[src/rtl/mem_stage_ctrl.sv]
// mem_stage_ctrl: MEM-stage controller, EX/MEM consumer driving a req/ack data memory.
// Optional macro MEM_TIMEOUT_EN: abort accesses left unacked for TIMEOUT_CYCLES.
module mem_stage_ctrl #(
   parameter int DATA_W         = 16,
   parameter int REG_W          = 3,
   parameter int TIMEOUT_CYCLES = 15
) (
   input  logic              clock,
   input  logic              reset_n,
   input  logic              BranchIn,
   input  logic              MemReadIn,
   input  logic              MemWriteIn,
   input  logic              MemtoRegIn,
   input  logic              ZeroIn,
   input  logic              RegWriteIn,
   input  logic [DATA_W-1:0] aluResultIn,
   input  logic [DATA_W-1:0] storeDataIn,
   input  logic [DATA_W-1:0] branchTargetIn,
   input  logic [REG_W-1:0]  regDstIn,
   output logic              mem_req,
   output logic              mem_we,
   output logic [DATA_W-1:0] mem_addr,
   output logic [DATA_W-1:0] mem_wdata,
   input  logic [DATA_W-1:0] mem_rdata,
   input  logic              mem_ack,
   output logic              stall,
   output logic              PCSrc,
   output logic [DATA_W-1:0] branchTarget,
   output logic [DATA_W-1:0] readDataOut,
   output logic [DATA_W-1:0] aluResultOut,
   output logic [REG_W-1:0]  regDstOut,
   output logic              MemtoRegOut,
   output logic              RegWriteOut,
   output logic              memFault
);

   typedef enum logic {IDLE, ACCESS} state_t;

   state_t            state;
   state_t            state_nx;
   logic              access_req;
   logic              abort;
   logic [REG_W-1:0]  lat_rd;
   logic              lat_rw;
   logic              lat_m2r;

   assign access_req = MemReadIn | MemWriteIn;

`ifdef MEM_TIMEOUT_EN
   localparam int CNT_W = $clog2(TIMEOUT_CYCLES + 1);
   localparam logic [CNT_W-1:0] CNT_LAST = CNT_W'(TIMEOUT_CYCLES - 1);

   logic [CNT_W-1:0] cnt;

   assign abort = (state == ACCESS) & ~mem_ack & (cnt == CNT_LAST);

   // count unacked ACCESS cycles; emit a one-cycle fault on abort
   always_ff @(posedge clock or negedge reset_n) begin
      if (!reset_n) begin
         cnt      <= '0;
         memFault <= 1'b0;
      end else begin
         memFault <= abort;
         if (state == IDLE)
            cnt <= '0;
         else if (!mem_ack)
            cnt <= cnt + 1'b1;
      end
   end
`else
   assign abort    = 1'b0;
   assign memFault = 1'b0;
`endif

   // branch resolution is purely combinational
   assign branchTarget = branchTargetIn;
   assign PCSrc        = BranchIn & ZeroIn & ~stall;

   // state register
   always_ff @(posedge clock or negedge reset_n) begin
      if (!reset_n)
         state <= IDLE;
      else
         state <= state_nx;
   end

   // next state and stall
   always_comb begin
      state_nx = state;
      stall    = 1'b0;
      unique case (state)
         IDLE: begin
            stall = access_req;
            if (access_req)
               state_nx = ACCESS;
         end
         ACCESS: begin
            stall = ~mem_ack & ~abort;
            if (mem_ack | abort)
               state_nx = IDLE;
         end
      endcase
   end

   // memory request, latched op fields and MEM/WB register
   always_ff @(posedge clock or negedge reset_n) begin
      if (!reset_n) begin
         mem_req      <= 1'b0;
         mem_we       <= 1'b0;
         mem_addr     <= '0;
         mem_wdata    <= '0;
         lat_rd       <= '0;
         lat_rw       <= 1'b0;
         lat_m2r      <= 1'b0;
         readDataOut  <= '0;
         aluResultOut <= '0;
         regDstOut    <= '0;
         MemtoRegOut  <= 1'b0;
         RegWriteOut  <= 1'b0;
      end else begin
         unique case (state)
            IDLE: begin
               readDataOut <= '0;
               if (access_req) begin
                  mem_req     <= 1'b1;
                  mem_we      <= MemWriteIn;
                  mem_addr    <= aluResultIn;
                  mem_wdata   <= storeDataIn;
                  lat_rd      <= regDstIn;
                  lat_rw      <= RegWriteIn;
                  lat_m2r     <= MemtoRegIn & ~MemWriteIn;
                  RegWriteOut <= 1'b0;
                  MemtoRegOut <= 1'b0;
               end else begin
                  aluResultOut <= aluResultIn;
                  regDstOut    <= regDstIn;
                  RegWriteOut  <= RegWriteIn;
                  MemtoRegOut  <= MemtoRegIn;
               end
            end
            ACCESS: begin
               if (mem_ack) begin
                  mem_req      <= 1'b0;
                  aluResultOut <= mem_addr;
                  regDstOut    <= lat_rd;
                  RegWriteOut  <= lat_rw;
                  MemtoRegOut  <= lat_m2r;
                  readDataOut  <= mem_we ? '0 : mem_rdata;
               end else if (abort) begin
                  mem_req     <= 1'b0;
                  RegWriteOut <= 1'b0;
                  MemtoRegOut <= 1'b0;
                  readDataOut <= '0;
               end
            end
         endcase
      end
   end

endmodule

[config.mk]
export PLATFORM = ihp-sg13g2
export DESIGN_NAME = mem_stage_ctrl
export DESIGN_NICKNAME = d
export VERILOG_FILES = /design/src/rtl/mem_stage_ctrl.sv
export SDC_FILE = /design/constraint.sdc
export NUM_CORES = 1
export LEC_CHECK = 0
export BUFFER_PORTS_ARGS = -buffer_cell sg13g2_buf_4
export CORE_AREA = 24 24 133 136
export DETAILED_ROUTE_END_ITERATION = 6
export DIE_AREA = 0 0 157 160
export GPL_TIMING_DRIVEN = 0
export PLACE_DENSITY = 0.85
export RECOVER_POWER = 100
export SETUP_SLACK_MARGIN = 0.5
export SYNTH_ARGS = -nofsm -noshare
export SYNTH_HDL_FRONTEND = slang
export SYNTH_SLANG_ARGS = --single-unit
[constraint.sdc]
create_clock -name clock -period 1.2 [get_ports clock]
set_input_delay 0.12 -clock clock [delete_from_list [all_inputs] [get_ports clock]]
set_output_delay 0.12 -clock clock [all_outputs]
set_load 0.02 [all_outputs]
==> impl_metrics.yaml, run 1 <==
synth:
  synth_xor_area_share_pct: 0
  syn_area_per_cell_um2: 21.6
  yosys_register_bits: 77
  yosysTopAreaCellShare_pct: 63.9
  syn_area_um2: 5900
  yosys_warnings: 1
  synth_common_cells: "77 x dfrbpq_1, 41 x inv_1, 40 x mux2_1"
  synth.area.top_cells: "dfrbpq_1 64%, mux2_1 12%, a221oi_1 4.7%"
  ys_types: 20
  netlist_instances: 273
  synth_comb_area_leader: "multiplexers"
  yosysMostFrequentCell: "dfrbpq_1"
  synth_ff_type: "dfrbpq_1"
  yosysTopAreaCell: "dfrbpq_1"
  synth_compound_area_share_pct: 8.82
  synth_nets: 349
  ys_seq_area_share_pct: 63.9
  synth.area.mux_share_pct: 12.3
  synthSimpleGateAreaFrac_pct: 6.39
place:
  dp_hpwl_mm: 12.6
  io_buffers: 148
  place_area_um2: 8330
  place_congestion: 0.575
cts:
  clk_root_buffer_cell: "buf_4"
  htreeDepth: 4
  cts_buffer_depth: 2
  cts_resized: 214
  cts_buffers: 17
  postCtsHoldBufs: 54
  post-cts-setup-buffers: 66
  cts_sinks: 77
floorplan:
  die_h_um: 160
  placementRows: 28
  initial_core_util_pct: 51.2
  io_pins: 166
  die_w_um: 157
outcome:
  error_line: "[ERROR DPL-0033] detailed placement checks failed during check placement."
  haltStage: "clock tree synthesis"
  status: "stopped before the end"
metrics by stage:
stage | worst slack (ns) | TNS [ns] | std cells | util, %
after floorplan | 0.425 | 0 | 273 | -
after global placement | 0.263 | 0 | 421 | 70.6
after detailed placement | -0.253 | -3.87 | 447 | 72.2
cell families after synthesis:
family / after synthesis
compound gates: 39
flops: 77
mux: 40
buf+inv: 71
simple gates: 45
other cells: 1
==> run 2, diff against run 1 <==
- CORE_AREA: 24 24 133 136 -> 24 24 152 155
- DIE_AREA: 0 0 157 160 -> 0 0 176 179
- PLACE_DENSITY: 0.85 -> unset
- PLACE_DENSITY_LB_ADDON: unset -> 0.15
- SETUP_SLACK_MARGIN: 0.5 -> unset
==> run 2 against run 1 <==
Compared with the run above: the flow now finishes, with violations (max-fanout violations, negative setup slack); synthesized area did not move; synthesized cell count did not move.
==> impl_metrics.yaml, run 2 <==
outcome:
  status: "finished, violations left"
  violations: "max-fanout violations, negative setup slack"
place:
  dp_hpwl_mm: 12.7
  place_congestion: 0.548
  place_ws_ns: -0.271
  io_buffers: 148
final_layout:
  drive_above_1_share_pct: 28.6
  final-seq-area_um2: 3770
  nets: 607
  multi_input_area_um2: 1630
  fillers: 867
  antennaDiodeCount: 0
  syn2layout_area_growth_pct: 60.2
  final_common_cell: "buf_4"
  final_cell_mix: "114 x buf_4, 86 x buf_1, 76 x dfrbpq_1, 54 x dlygate4sd3_1, 44 x inv_1"
cts:
  cts_sinks: 77
  cts_buffer_depth: 2
  cts_tree: "done"
  htreeDepth: 4
  clk_root_buffer_cell: "buf_4"
  clk_pin_slew_ns: 0.03
  cts_buffers: 17
  clock_latency_ns: 0.33
floorplan:
  initial_core_util_pct: 36.0
  placementRows: 34
  die_h_um: 179
  io_pins: 166
  fp.coreArea_um2: 16400
  die_area_um2: 31500
  taps: 0
  die_w_um: 176
setup_path:
  rr_worst_depth: 7
  arrival_ns: 1.09
  r2r-start: "state"
  critPathSlowestCell: "dfrbpq_2"
  worstSetupStartpointType: "register"
  cpMostUsedCell: "buf_8"
  slowest_delay_ns: 0.19
  rrSetupSlack_ns: 0.07
  end_kind: "primary output"
  worstReg2RegEnd: "mem_wdata[1]"
  cp_max_fo: 8
  path_class: "register to primary output"
  path_cells: "buf_8 -> nor3_2 -> a21oi_2 -> buf_2 -> buf_8 -> nor2_2 -> buf_8"
  crit_required_ns: 1.08
worst_hold_path:
  whs_endpoint: "mem_req"
  holdPathStages: 3
  worstHoldPathType: "input pin to register"
  min_from: "MemReadIn"
routing:
  vias: 2722
  drt_iter0_markers: 131
  drt_wl_total_mm: 15.9
  wl_per_cell_um: 30.0
  ant_nets: 0
  vias_per_cell: 5.12
  drtPass1Iterations: 4
  drc: 0
pwr:
  ir_worst_vdd_uv: 14600
  pwr_density_cell_nw_per_um2: 807
  p_leak_nw: 522
  total_power_mw: 7.63
synth:
  yosysMostFrequentCell: "dfrbpq_1"
  yosysTopAreaCellShare_pct: 63.9
  synth_ff_type: "dfrbpq_1"
  ys_seq_area_share_pct: 63.9
  synth.area.top_cells: "dfrbpq_1 64%, mux2_1 12%, a221oi_1 4.7%"
  netlist_instances: 273
  syn_area_per_cell_um2: 21.6
  yosys_warnings: 1
  yosys_register_bits: 77
  syn_area_um2: 5900
  synth_common_cells: "77 x dfrbpq_1, 41 x inv_1, 40 x mux2_1"
  synth_nets: 349
  yosysTopAreaCell: "dfrbpq_1"
  ys_types: 20
timing:
  drv_fanout: 1
  max_clock_freq_mhz: 826
  hold_viol_final: 0
  tightest_slew_ns: 0.245
  drv_slew: 0
  whs_ns: 0.0364
  rsz0062_at_grt: "yes"
  relSlewSlack_pct: 90.2
  skew_ns: 0.00268
  fin_ws_ns: -0.0114
  final-setup-viol-count: 2
  min_period_ns: 1.21
  period_share_pct: 101
global_routing:
  grt_start_max_net_pins: 17
  overflow: 0
  grt_pass1_vias: 3091
  antenna_found_initial: 0
  grt_use_total_pct: 6.96
  grt_pass1_wl_mm: 23.5
job:
  maxCapViolations: 0
==> run 2: cell counts after synthesis <==
No cell type changed its count.
==> run 2: power by group <==
| part | total, mW | internal [mW] | switching, mW |
|---|---|---|---|
| clock | 1.69 | 1.01 | 0.675 |
| combinational | 1.68 | 0.920 | 0.756 |
| sequential | 4.27 | 4.08 | 0.189 |
| total | 7.63 | 6.01 | 1.62 |
==> run 2: per-stage QoR <==
stage,setup TNS (ns),area (um2),utilization [%],instances
after global routing,-0.678,9460,57.7,532
after floorplan,0,5900,-,273
after detailed placement,-4.64,8230,50.2,446
final,-0.0218,9460,57.7,532
after global placement,0,8050,49.1,421
after CTS,-0.0645,9590,58.4,523
==> run 2: layout make-up <==
cell class                      count  area share [%]
Sequential cell                    77            39.9
Clock buffer                       17            4.14
Multi-Input combinational cell    124            17.3
Inverter                           41            2.36
Timing Repair Buffer              239            33.1
Tie cell                            1          0.0767
Clock inverter                      3           0.173
Buffer                             30            3.03
==> run 2: logic make-up (layout without fill, tap and decap cells) <==
group                  Yosys count  count (layout)  synth area share, %
AO/OA/AOI/OAI                   39              39                 8.82
buffers and inverters           71             330                 8.48
flip-flops                      77              77                 63.9
multiplexers                    40              40                 12.3
other                            1               1                0.123
AND/OR/NAND/NOR                 45              45                 6.39
==> run 2: critical path: cells and delay by family, from the launching register on <==
kind	cells	cell delay, ns
DFF	1	0.19
AOI/OAI and AO/OA	1	0.05
buffers and inverters	4	0.33
and+or+nand+nor	2	0.18
==> run 2: worst max path at each step <==
stage / from / depth (start not counted) / end
after CTS: state / 7 / PCSrc
after floorplan: state / 5 / PCSrc
final: state / 7 / PCSrc
after global placement: state / 6 / PCSrc
after global routing: state / 7 / PCSrc
after detailed placement: state / 7 / mem_wdata[2]
==> run 2: routing by layer <==
layer / part of all wire (%) / wire (um) / vias to the layer above / GRT usage [%]
Metal3: 44 / 7080 / 6 / 11.3
Metal4: 0.056 / 9 / 0 / 0
Metal1: - / - / 1475 / -
Metal5: 0 / 0 / - / 0
Metal2: 56 / 8850 / 1241 / 17.3
==> run 2: repair_timing <==
item,CTS,global route
pin swaps,1,2
resized for setup,10,10
setup endpoints to repair,26,29
setup buffers,3,9
hold endpoints to repair,74,0
gates cloned,0,0
hold buffers,54,0
(Power assumes the default switching activity.)
==> run 3, diff against run 2 <==
- CORE_AREA: 24 24 152 155 -> 24 24 133 136
- DIE_AREA: 0 0 176 179 -> 0 0 157 160
==> run 3 against run 2 <==
Compared with the run above: the run ends with max-fanout violations unresolved; power grew 1.2%; cell area rose by 1.8%; non-clock buffer count is 2 higher; first-iteration DRC count increased by 53%; sequential cell count stayed put; global-route usage up 1.8 points; setup slack improved by 0.016 ns; sequential share of layout area is 0.69 points lower; critical endpoint is now lat_rd[0]; largest power group unchanged.
==> impl_metrics.yaml, run 3 (synthesized netlist as in run 2, its figures left out) <==
setup_path:
  cp_max_fo: 8
  critPathSlowestCell: "dfrbpq_2"
  path_class: "register to register"
  cpMostUsedCell: "buf_8"
  arrival_ns: 1.41
  path_cells: "buf_1 -> buf_1 -> nor2_1 -> buf_4 -> buf_8 -> buf_8 -> buf_8 -> mux2_1"
  slowest_delay_ns: 0.21
  end_kind: "register"
  crit_required_ns: 1.41
  worstSetupStartpointType: "register"
cts:
  clock_latency_ns: 0.33
  clk_pin_slew_ns: 0.03
  cts_tree: "done"
  cts_buffers: 17
  cts_buffer_depth: 2
  clk_root_buffer_cell: "buf_4"
  cts_sinks: 77
  htreeDepth: 4
routing:
  dr.max_layer_used: "Metal4"
  dr_wl_metal3_mm: 7.01
  ant_nets: 0
  vias_per_cell: 5.31
  vias: 2837
  drt_iter0_markers: 200
  wl_metal2_mm: 9.22
  route.metal4.wl_um: 188
  drt_wl_total_mm: 16.4
  drtPass1Iterations: 6
  wl_per_cell_um: 30.7
  drc: 0
final_layout:
  syn2layout_area_growth_pct: 63.1
  antennaDiodeCount: 0
  final_common_cell: "buf_4"
  drive_above_1_share_pct: 31.8
  nets: 609
  final_cell_mix: "132 x buf_4, 76 x dfrbpq_1, 69 x buf_1, 54 x dlygate4sd3_1, 44 x inv_1"
  final_util_pct: 83.5
global_routing:
  grt_pass1_wl_mm: 23.7
  grt_use_total_pct: 8.78
  grt_pass1_vias: 3113
  antenna_found_initial: 0
  overflow: 0
  grt_start_max_net_pins: 17
job:
  maxCapViolations: 0
place:
  dp_hpwl_mm: 12.1
  place_congestion: 0.600
  io_buffers: 148
timing:
  skew_ns: 0.00322
  final-setup-viol-count: 0
  hold_viol_final: 0
  tightest_slew_ns: 0.247
  drv_slew: 0
  rsz0062_at_grt: "yes"
  whs_ns: 0.0281
  max_clock_freq_mhz: 836
  min_period_ns: 1.20
  relSlewSlack_pct: 90.2
  drv_fanout: 1
  period_share_pct: 99.6
pwr:
  p_sw_mw: 1.63
  pwr_density_cell_nw_per_um2: 802
  p_seq_share_pct: 55.6
  total_power_mw: 7.72
  switching_share_pct: 21.2
  ir_worst_vdd_uv: 11300
  intPower_mw: 6.09
  p_leak_nw: 229
  clock_power_share_pct: 21.6
  pwr-share-comb_pct: 22.9
floorplan:
  taps: 0
  die_h_um: 160
  die_w_um: 157
  fp.coreArea_um2: 11500
  die_area_um2: 25100
  io_pins: 166
  placementRows: 28
  initial_core_util_pct: 51.2
outcome:
  status: "finished, violations left"
  violations: "max-fanout violations"
worst_hold_path:
  worstHoldPathType: "input pin to register"
run 3: path summary, 6_finish.rpt:
path                                      start         endpoint  slack, ns  depth (start not counted)
min in group asynchronous               reset_n   readDataOut[9]       0.41                          3
worst max register to register            state        lat_rd[0]      0.004                          8
max in group asynchronous               reset_n      mem_addr[2]       0.21                          5
worst min register to register  aluResultOut[5]  aluResultOut[5]       0.30                          2
worst min-delay path                 MemWriteIn          lat_m2r       0.03                          3
worst max-delay path                      state        lat_rd[0]      0.004                          8
run 3: stage by stage:
step,setup slack (ns),area (um2),instances,setup TNS (ns)
after floorplan,0.332,5900,273,0
after global placement,0.203,8050,421,0
after detailed placement,-0.266,8230,446,-4.87
after CTS,-0.0413,9600,523,-0.0413
after global routing,-0.0737,9630,534,-1.53
final,0.00449,9630,534,0
run 3: worst max-delay path: cells and delay by family, from the launching register on:
family / cells / cell delay [ns]
DFF: 1 / 0.21
muxes: 1 / 0.17
and+or+nand+nor: 1 / 0.11
buffers and inverters: 6 / 0.58
run 3: per-layer routing:
layer | vias to the layer above | track usage, %
Metal3 | 31 | 13.6
Metal5 | - | 0
Metal1 | 1481 | -
Metal4 | 0 | 0
Metal2 | 1325 | 22.4
run 3: area by class of cell:
cell class	instances	area [um2]
sequential	77	3770
timing repair buffer	242	3300
fill	383	1910
multi-input combinational	124	1630
clock buffer	17	392
buffer	29	278
inverter	41	223
clock inverter	3	16.3
tie	1	7.26
run 3: timing repair:
action                                 CTS  global route
pin swaps                                2             2
endpoints found under the hold margin   74             0
cloned                                   0             0
hold buffers                            54             0
setup endpoints to repair               26            21
setup buffers                            3            12
gates resized for setup                 13             8
run 3: power groups by stage:
stage	clock, mW	combinational (mW)	sequential, mW
global route	1.79	1.90	4.34
global placement	0	1.57	4.29
floorplan	0	0.449	4.53
finish	1.67	1.77	4.29
CTS	1.70	1.76	4.28
detailed placement	0	1.63	4.30
==> run 4, diff against run 3 <==
- CORE_AREA: 24 24 133 136 -> 24 24 122 149
- DIE_AREA: 0 0 157 160 -> 0 0 146 173
==> run 4 against run 3 <==
Compared with the run above: the flow still finishes with violations (max-fanout violations); hold slack improved by 0.0045 ns; fmax increased by 6.4%; power increased by 0.20%; cell area decreased by 0.81%; global-route usage increased by 0.69 points; clock power about the same; setup slack improved by 0.072 ns; wire length increased by 4.3%; sequential share of layout area increased by 0.32 points; non-clock buffer count decreased by 2; critical path type is now register to primary output; largest cell class unchanged.
==> impl_metrics.yaml, run 4 (synthesized netlist as in run 2, its figures left out) <==
cts:
  cts_tree: "done"
  cts_buffer_depth: 2
  clk_root_buffer_cell: "buf_4"
  htreeDepth: 4
  cts_buffers: 17
  cts_sinks: 77
  clock_latency_ns: 0.34
  clk_pin_slew_ns: 0.03
timing:
  max_clock_freq_mhz: 890
  final-setup-viol-count: 0
  drv_fanout: 1
  rsz0062_at_grt: "yes"
  fin_ws_ns: 0.0769
  skew_ns: 0.00417
  drv_slew: 0
  period_share_pct: 93.6
  tightest_slew_ns: 0.255
  whs_ns: 0.0325
  relSlewSlack_pct: 89.8
  min_period_ns: 1.12
  hold_viol_final: 0
final_layout:
  multi_input_area_um2: 1630
  syn2layout_area_growth_pct: 61.7
  drive_above_1_share_pct: 32.0
  layoutNonFillerInstCount: 532
  final_cell_mix: "135 x buf_4, 76 x dfrbpq_1, 67 x buf_1, 54 x dlygate4sd3_1, 44 x inv_1"
  antennaDiodeCount: 0
  final_common_cell: "buf_4"
  final_util_pct: 80.6
  final-seq-area_um2: 3770
  nets: 607
  fillers: 420
place:
  dp_cells: 446
  io_buffers: 148
  place_ws_ns: -0.281
  dp_hpwl_mm: 12.5
  place_congestion: 0.542
floorplan:
  initial_core_util_pct: 49.8
  placementRows: 32
  die_h_um: 173
  taps: 0
  fp.coreArea_um2: 11800
  die_w_um: 146
  io_pins: 166
  die_area_um2: 25300
setup_path:
  path_class: "register to primary output"
  end_kind: "primary output"
  cp_num_cells: 5
  crit_required_ns: 1.08
  cpLargestDelayFamily: "flip-flops"
  critPathSlowestCell: "dfrbpq_2"
  slowest_delay_ns: 0.21
  critPathBufInv: 2
  worstSetupStartpointType: "register"
  arrival_ns: 1.00
  path_cells: "nor3_2 -> a21oi_2 -> buf_8 -> nor2_2 -> buf_8"
  cpMostUsedCell: "buf_8"
  rr_worst_depth: 6
  cp_max_fo: 7
global_routing:
  overflow: 0
  antenna_found_initial: 0
  grt_use_total_pct: 9.47
  grt_start_max_net_pins: 17
  grt_pass1_wl_mm: 25.7
  grt_pass1_vias: 3171
pwr:
  p_seq_share_pct: 55.6
  ir_worst_vdd_uv: 7520
  pwr_density_cell_nw_per_um2: 810
  total_power_mw: 7.74
  p_sw_mw: 1.67
  intPower_mw: 6.07
  clock_power_share_pct: 21.8
  switching_share_pct: 21.6
  pwr-share-comb_pct: 22.7
  p_leak_nw: 249
routing:
  vias: 2877
  ant_nets: 0
  vias_per_cell: 5.41
  drt_wl_total_mm: 17.1
  drt_iter0_markers: 161
  drtPass1Iterations: 4
  drc: 0
  wl_per_cell_um: 32.2
job:
  maxCapViolations: 0
outcome:
  status: "finished, violations left"
  violations: "max-fanout violations"
worst_hold_path:
  worstHoldPathType: "input pin to register"
  holdPathStages: 3
==> run 4: cell type report <==
cell class                      count  area share [%]
Multi-Input combinational cell    124            17.1
Tie cell                            1          0.0760
Sequential cell                    77            39.5
Buffer                             29            2.91
Clock buffer                       17            4.10
Timing Repair Buffer              240            33.8
Clock inverter                      3           0.171
Inverter                           41            2.34
==> run 4: metrics by stage <==
| stage | area [um2] | TNS, ns |
|---|---|---|
| global route | 9550 | -0.00580 |
| floorplan | 5900 | 0 |
| global placement | 8050 | 0 |
| detailed placement | 8230 | -4.48 |
| CTS | 9670 | -0.00346 |
| finish | 9550 | 0 |
==> run 4: path summary, 6_finish.rpt <==
| path | end | startpoint | slack [ns] |
|---|---|---|---|
| worst max-delay path | PCSrc | state | 0.08 |
| worst min-delay path | lat_m2r | MemWriteIn | 0.03 |
| worst max register to register | readDataOut[8] | state | 0.08 |
| worst min register to register | aluResultOut[8] | aluResultOut[8] | 0.30 |
| max in group asynchronous | aluResultOut[13] | reset_n | 0.24 |
| min in group asynchronous | mem_addr[4] | reset_n | 0.50 |
==> run 4: power by group through the flow <==
stage	combinational, mW	clock (mW)	sequential, mW
3_5_place_dp	1.63	0	4.31
3_3_place_gp	1.57	0	4.29
5_1_grt	1.88	1.81	4.34
2_1_floorplan	0.449	0	4.53
4_1_cts	1.78	1.69	4.29
6_report	1.75	1.69	4.30
==> run 4: timing repair <==
item / CTS / global route
setup buffers: 11 / 2
gates resized for setup: 14 / 5
endpoints found under the hold margin: 74 / 0
setup endpoints to repair: 26 / 29
hold buffers: 54 / 0
pin swaps: 2 / 2
==> run 4: layer usage <==
layer	routed length (um)	global-route usage (%)	vias up	share of wire, %
Metal4	171	0	0	1.0
Metal5	0	0	-	0
Metal2	10500	26.9	1372	61
Metal1	-	-	1473	-
Metal3	6460	12.6	32	38
==> run 4: worst register-to-register path: stages, from the launching register on <==
cell and delay [ns]:
dfrbpq_2 0.22, buf_1 0.08, nor2b_2 0.17, buf_2 0.13, buf_1 0.16, and2_1 0.15
a21o_1 0.09
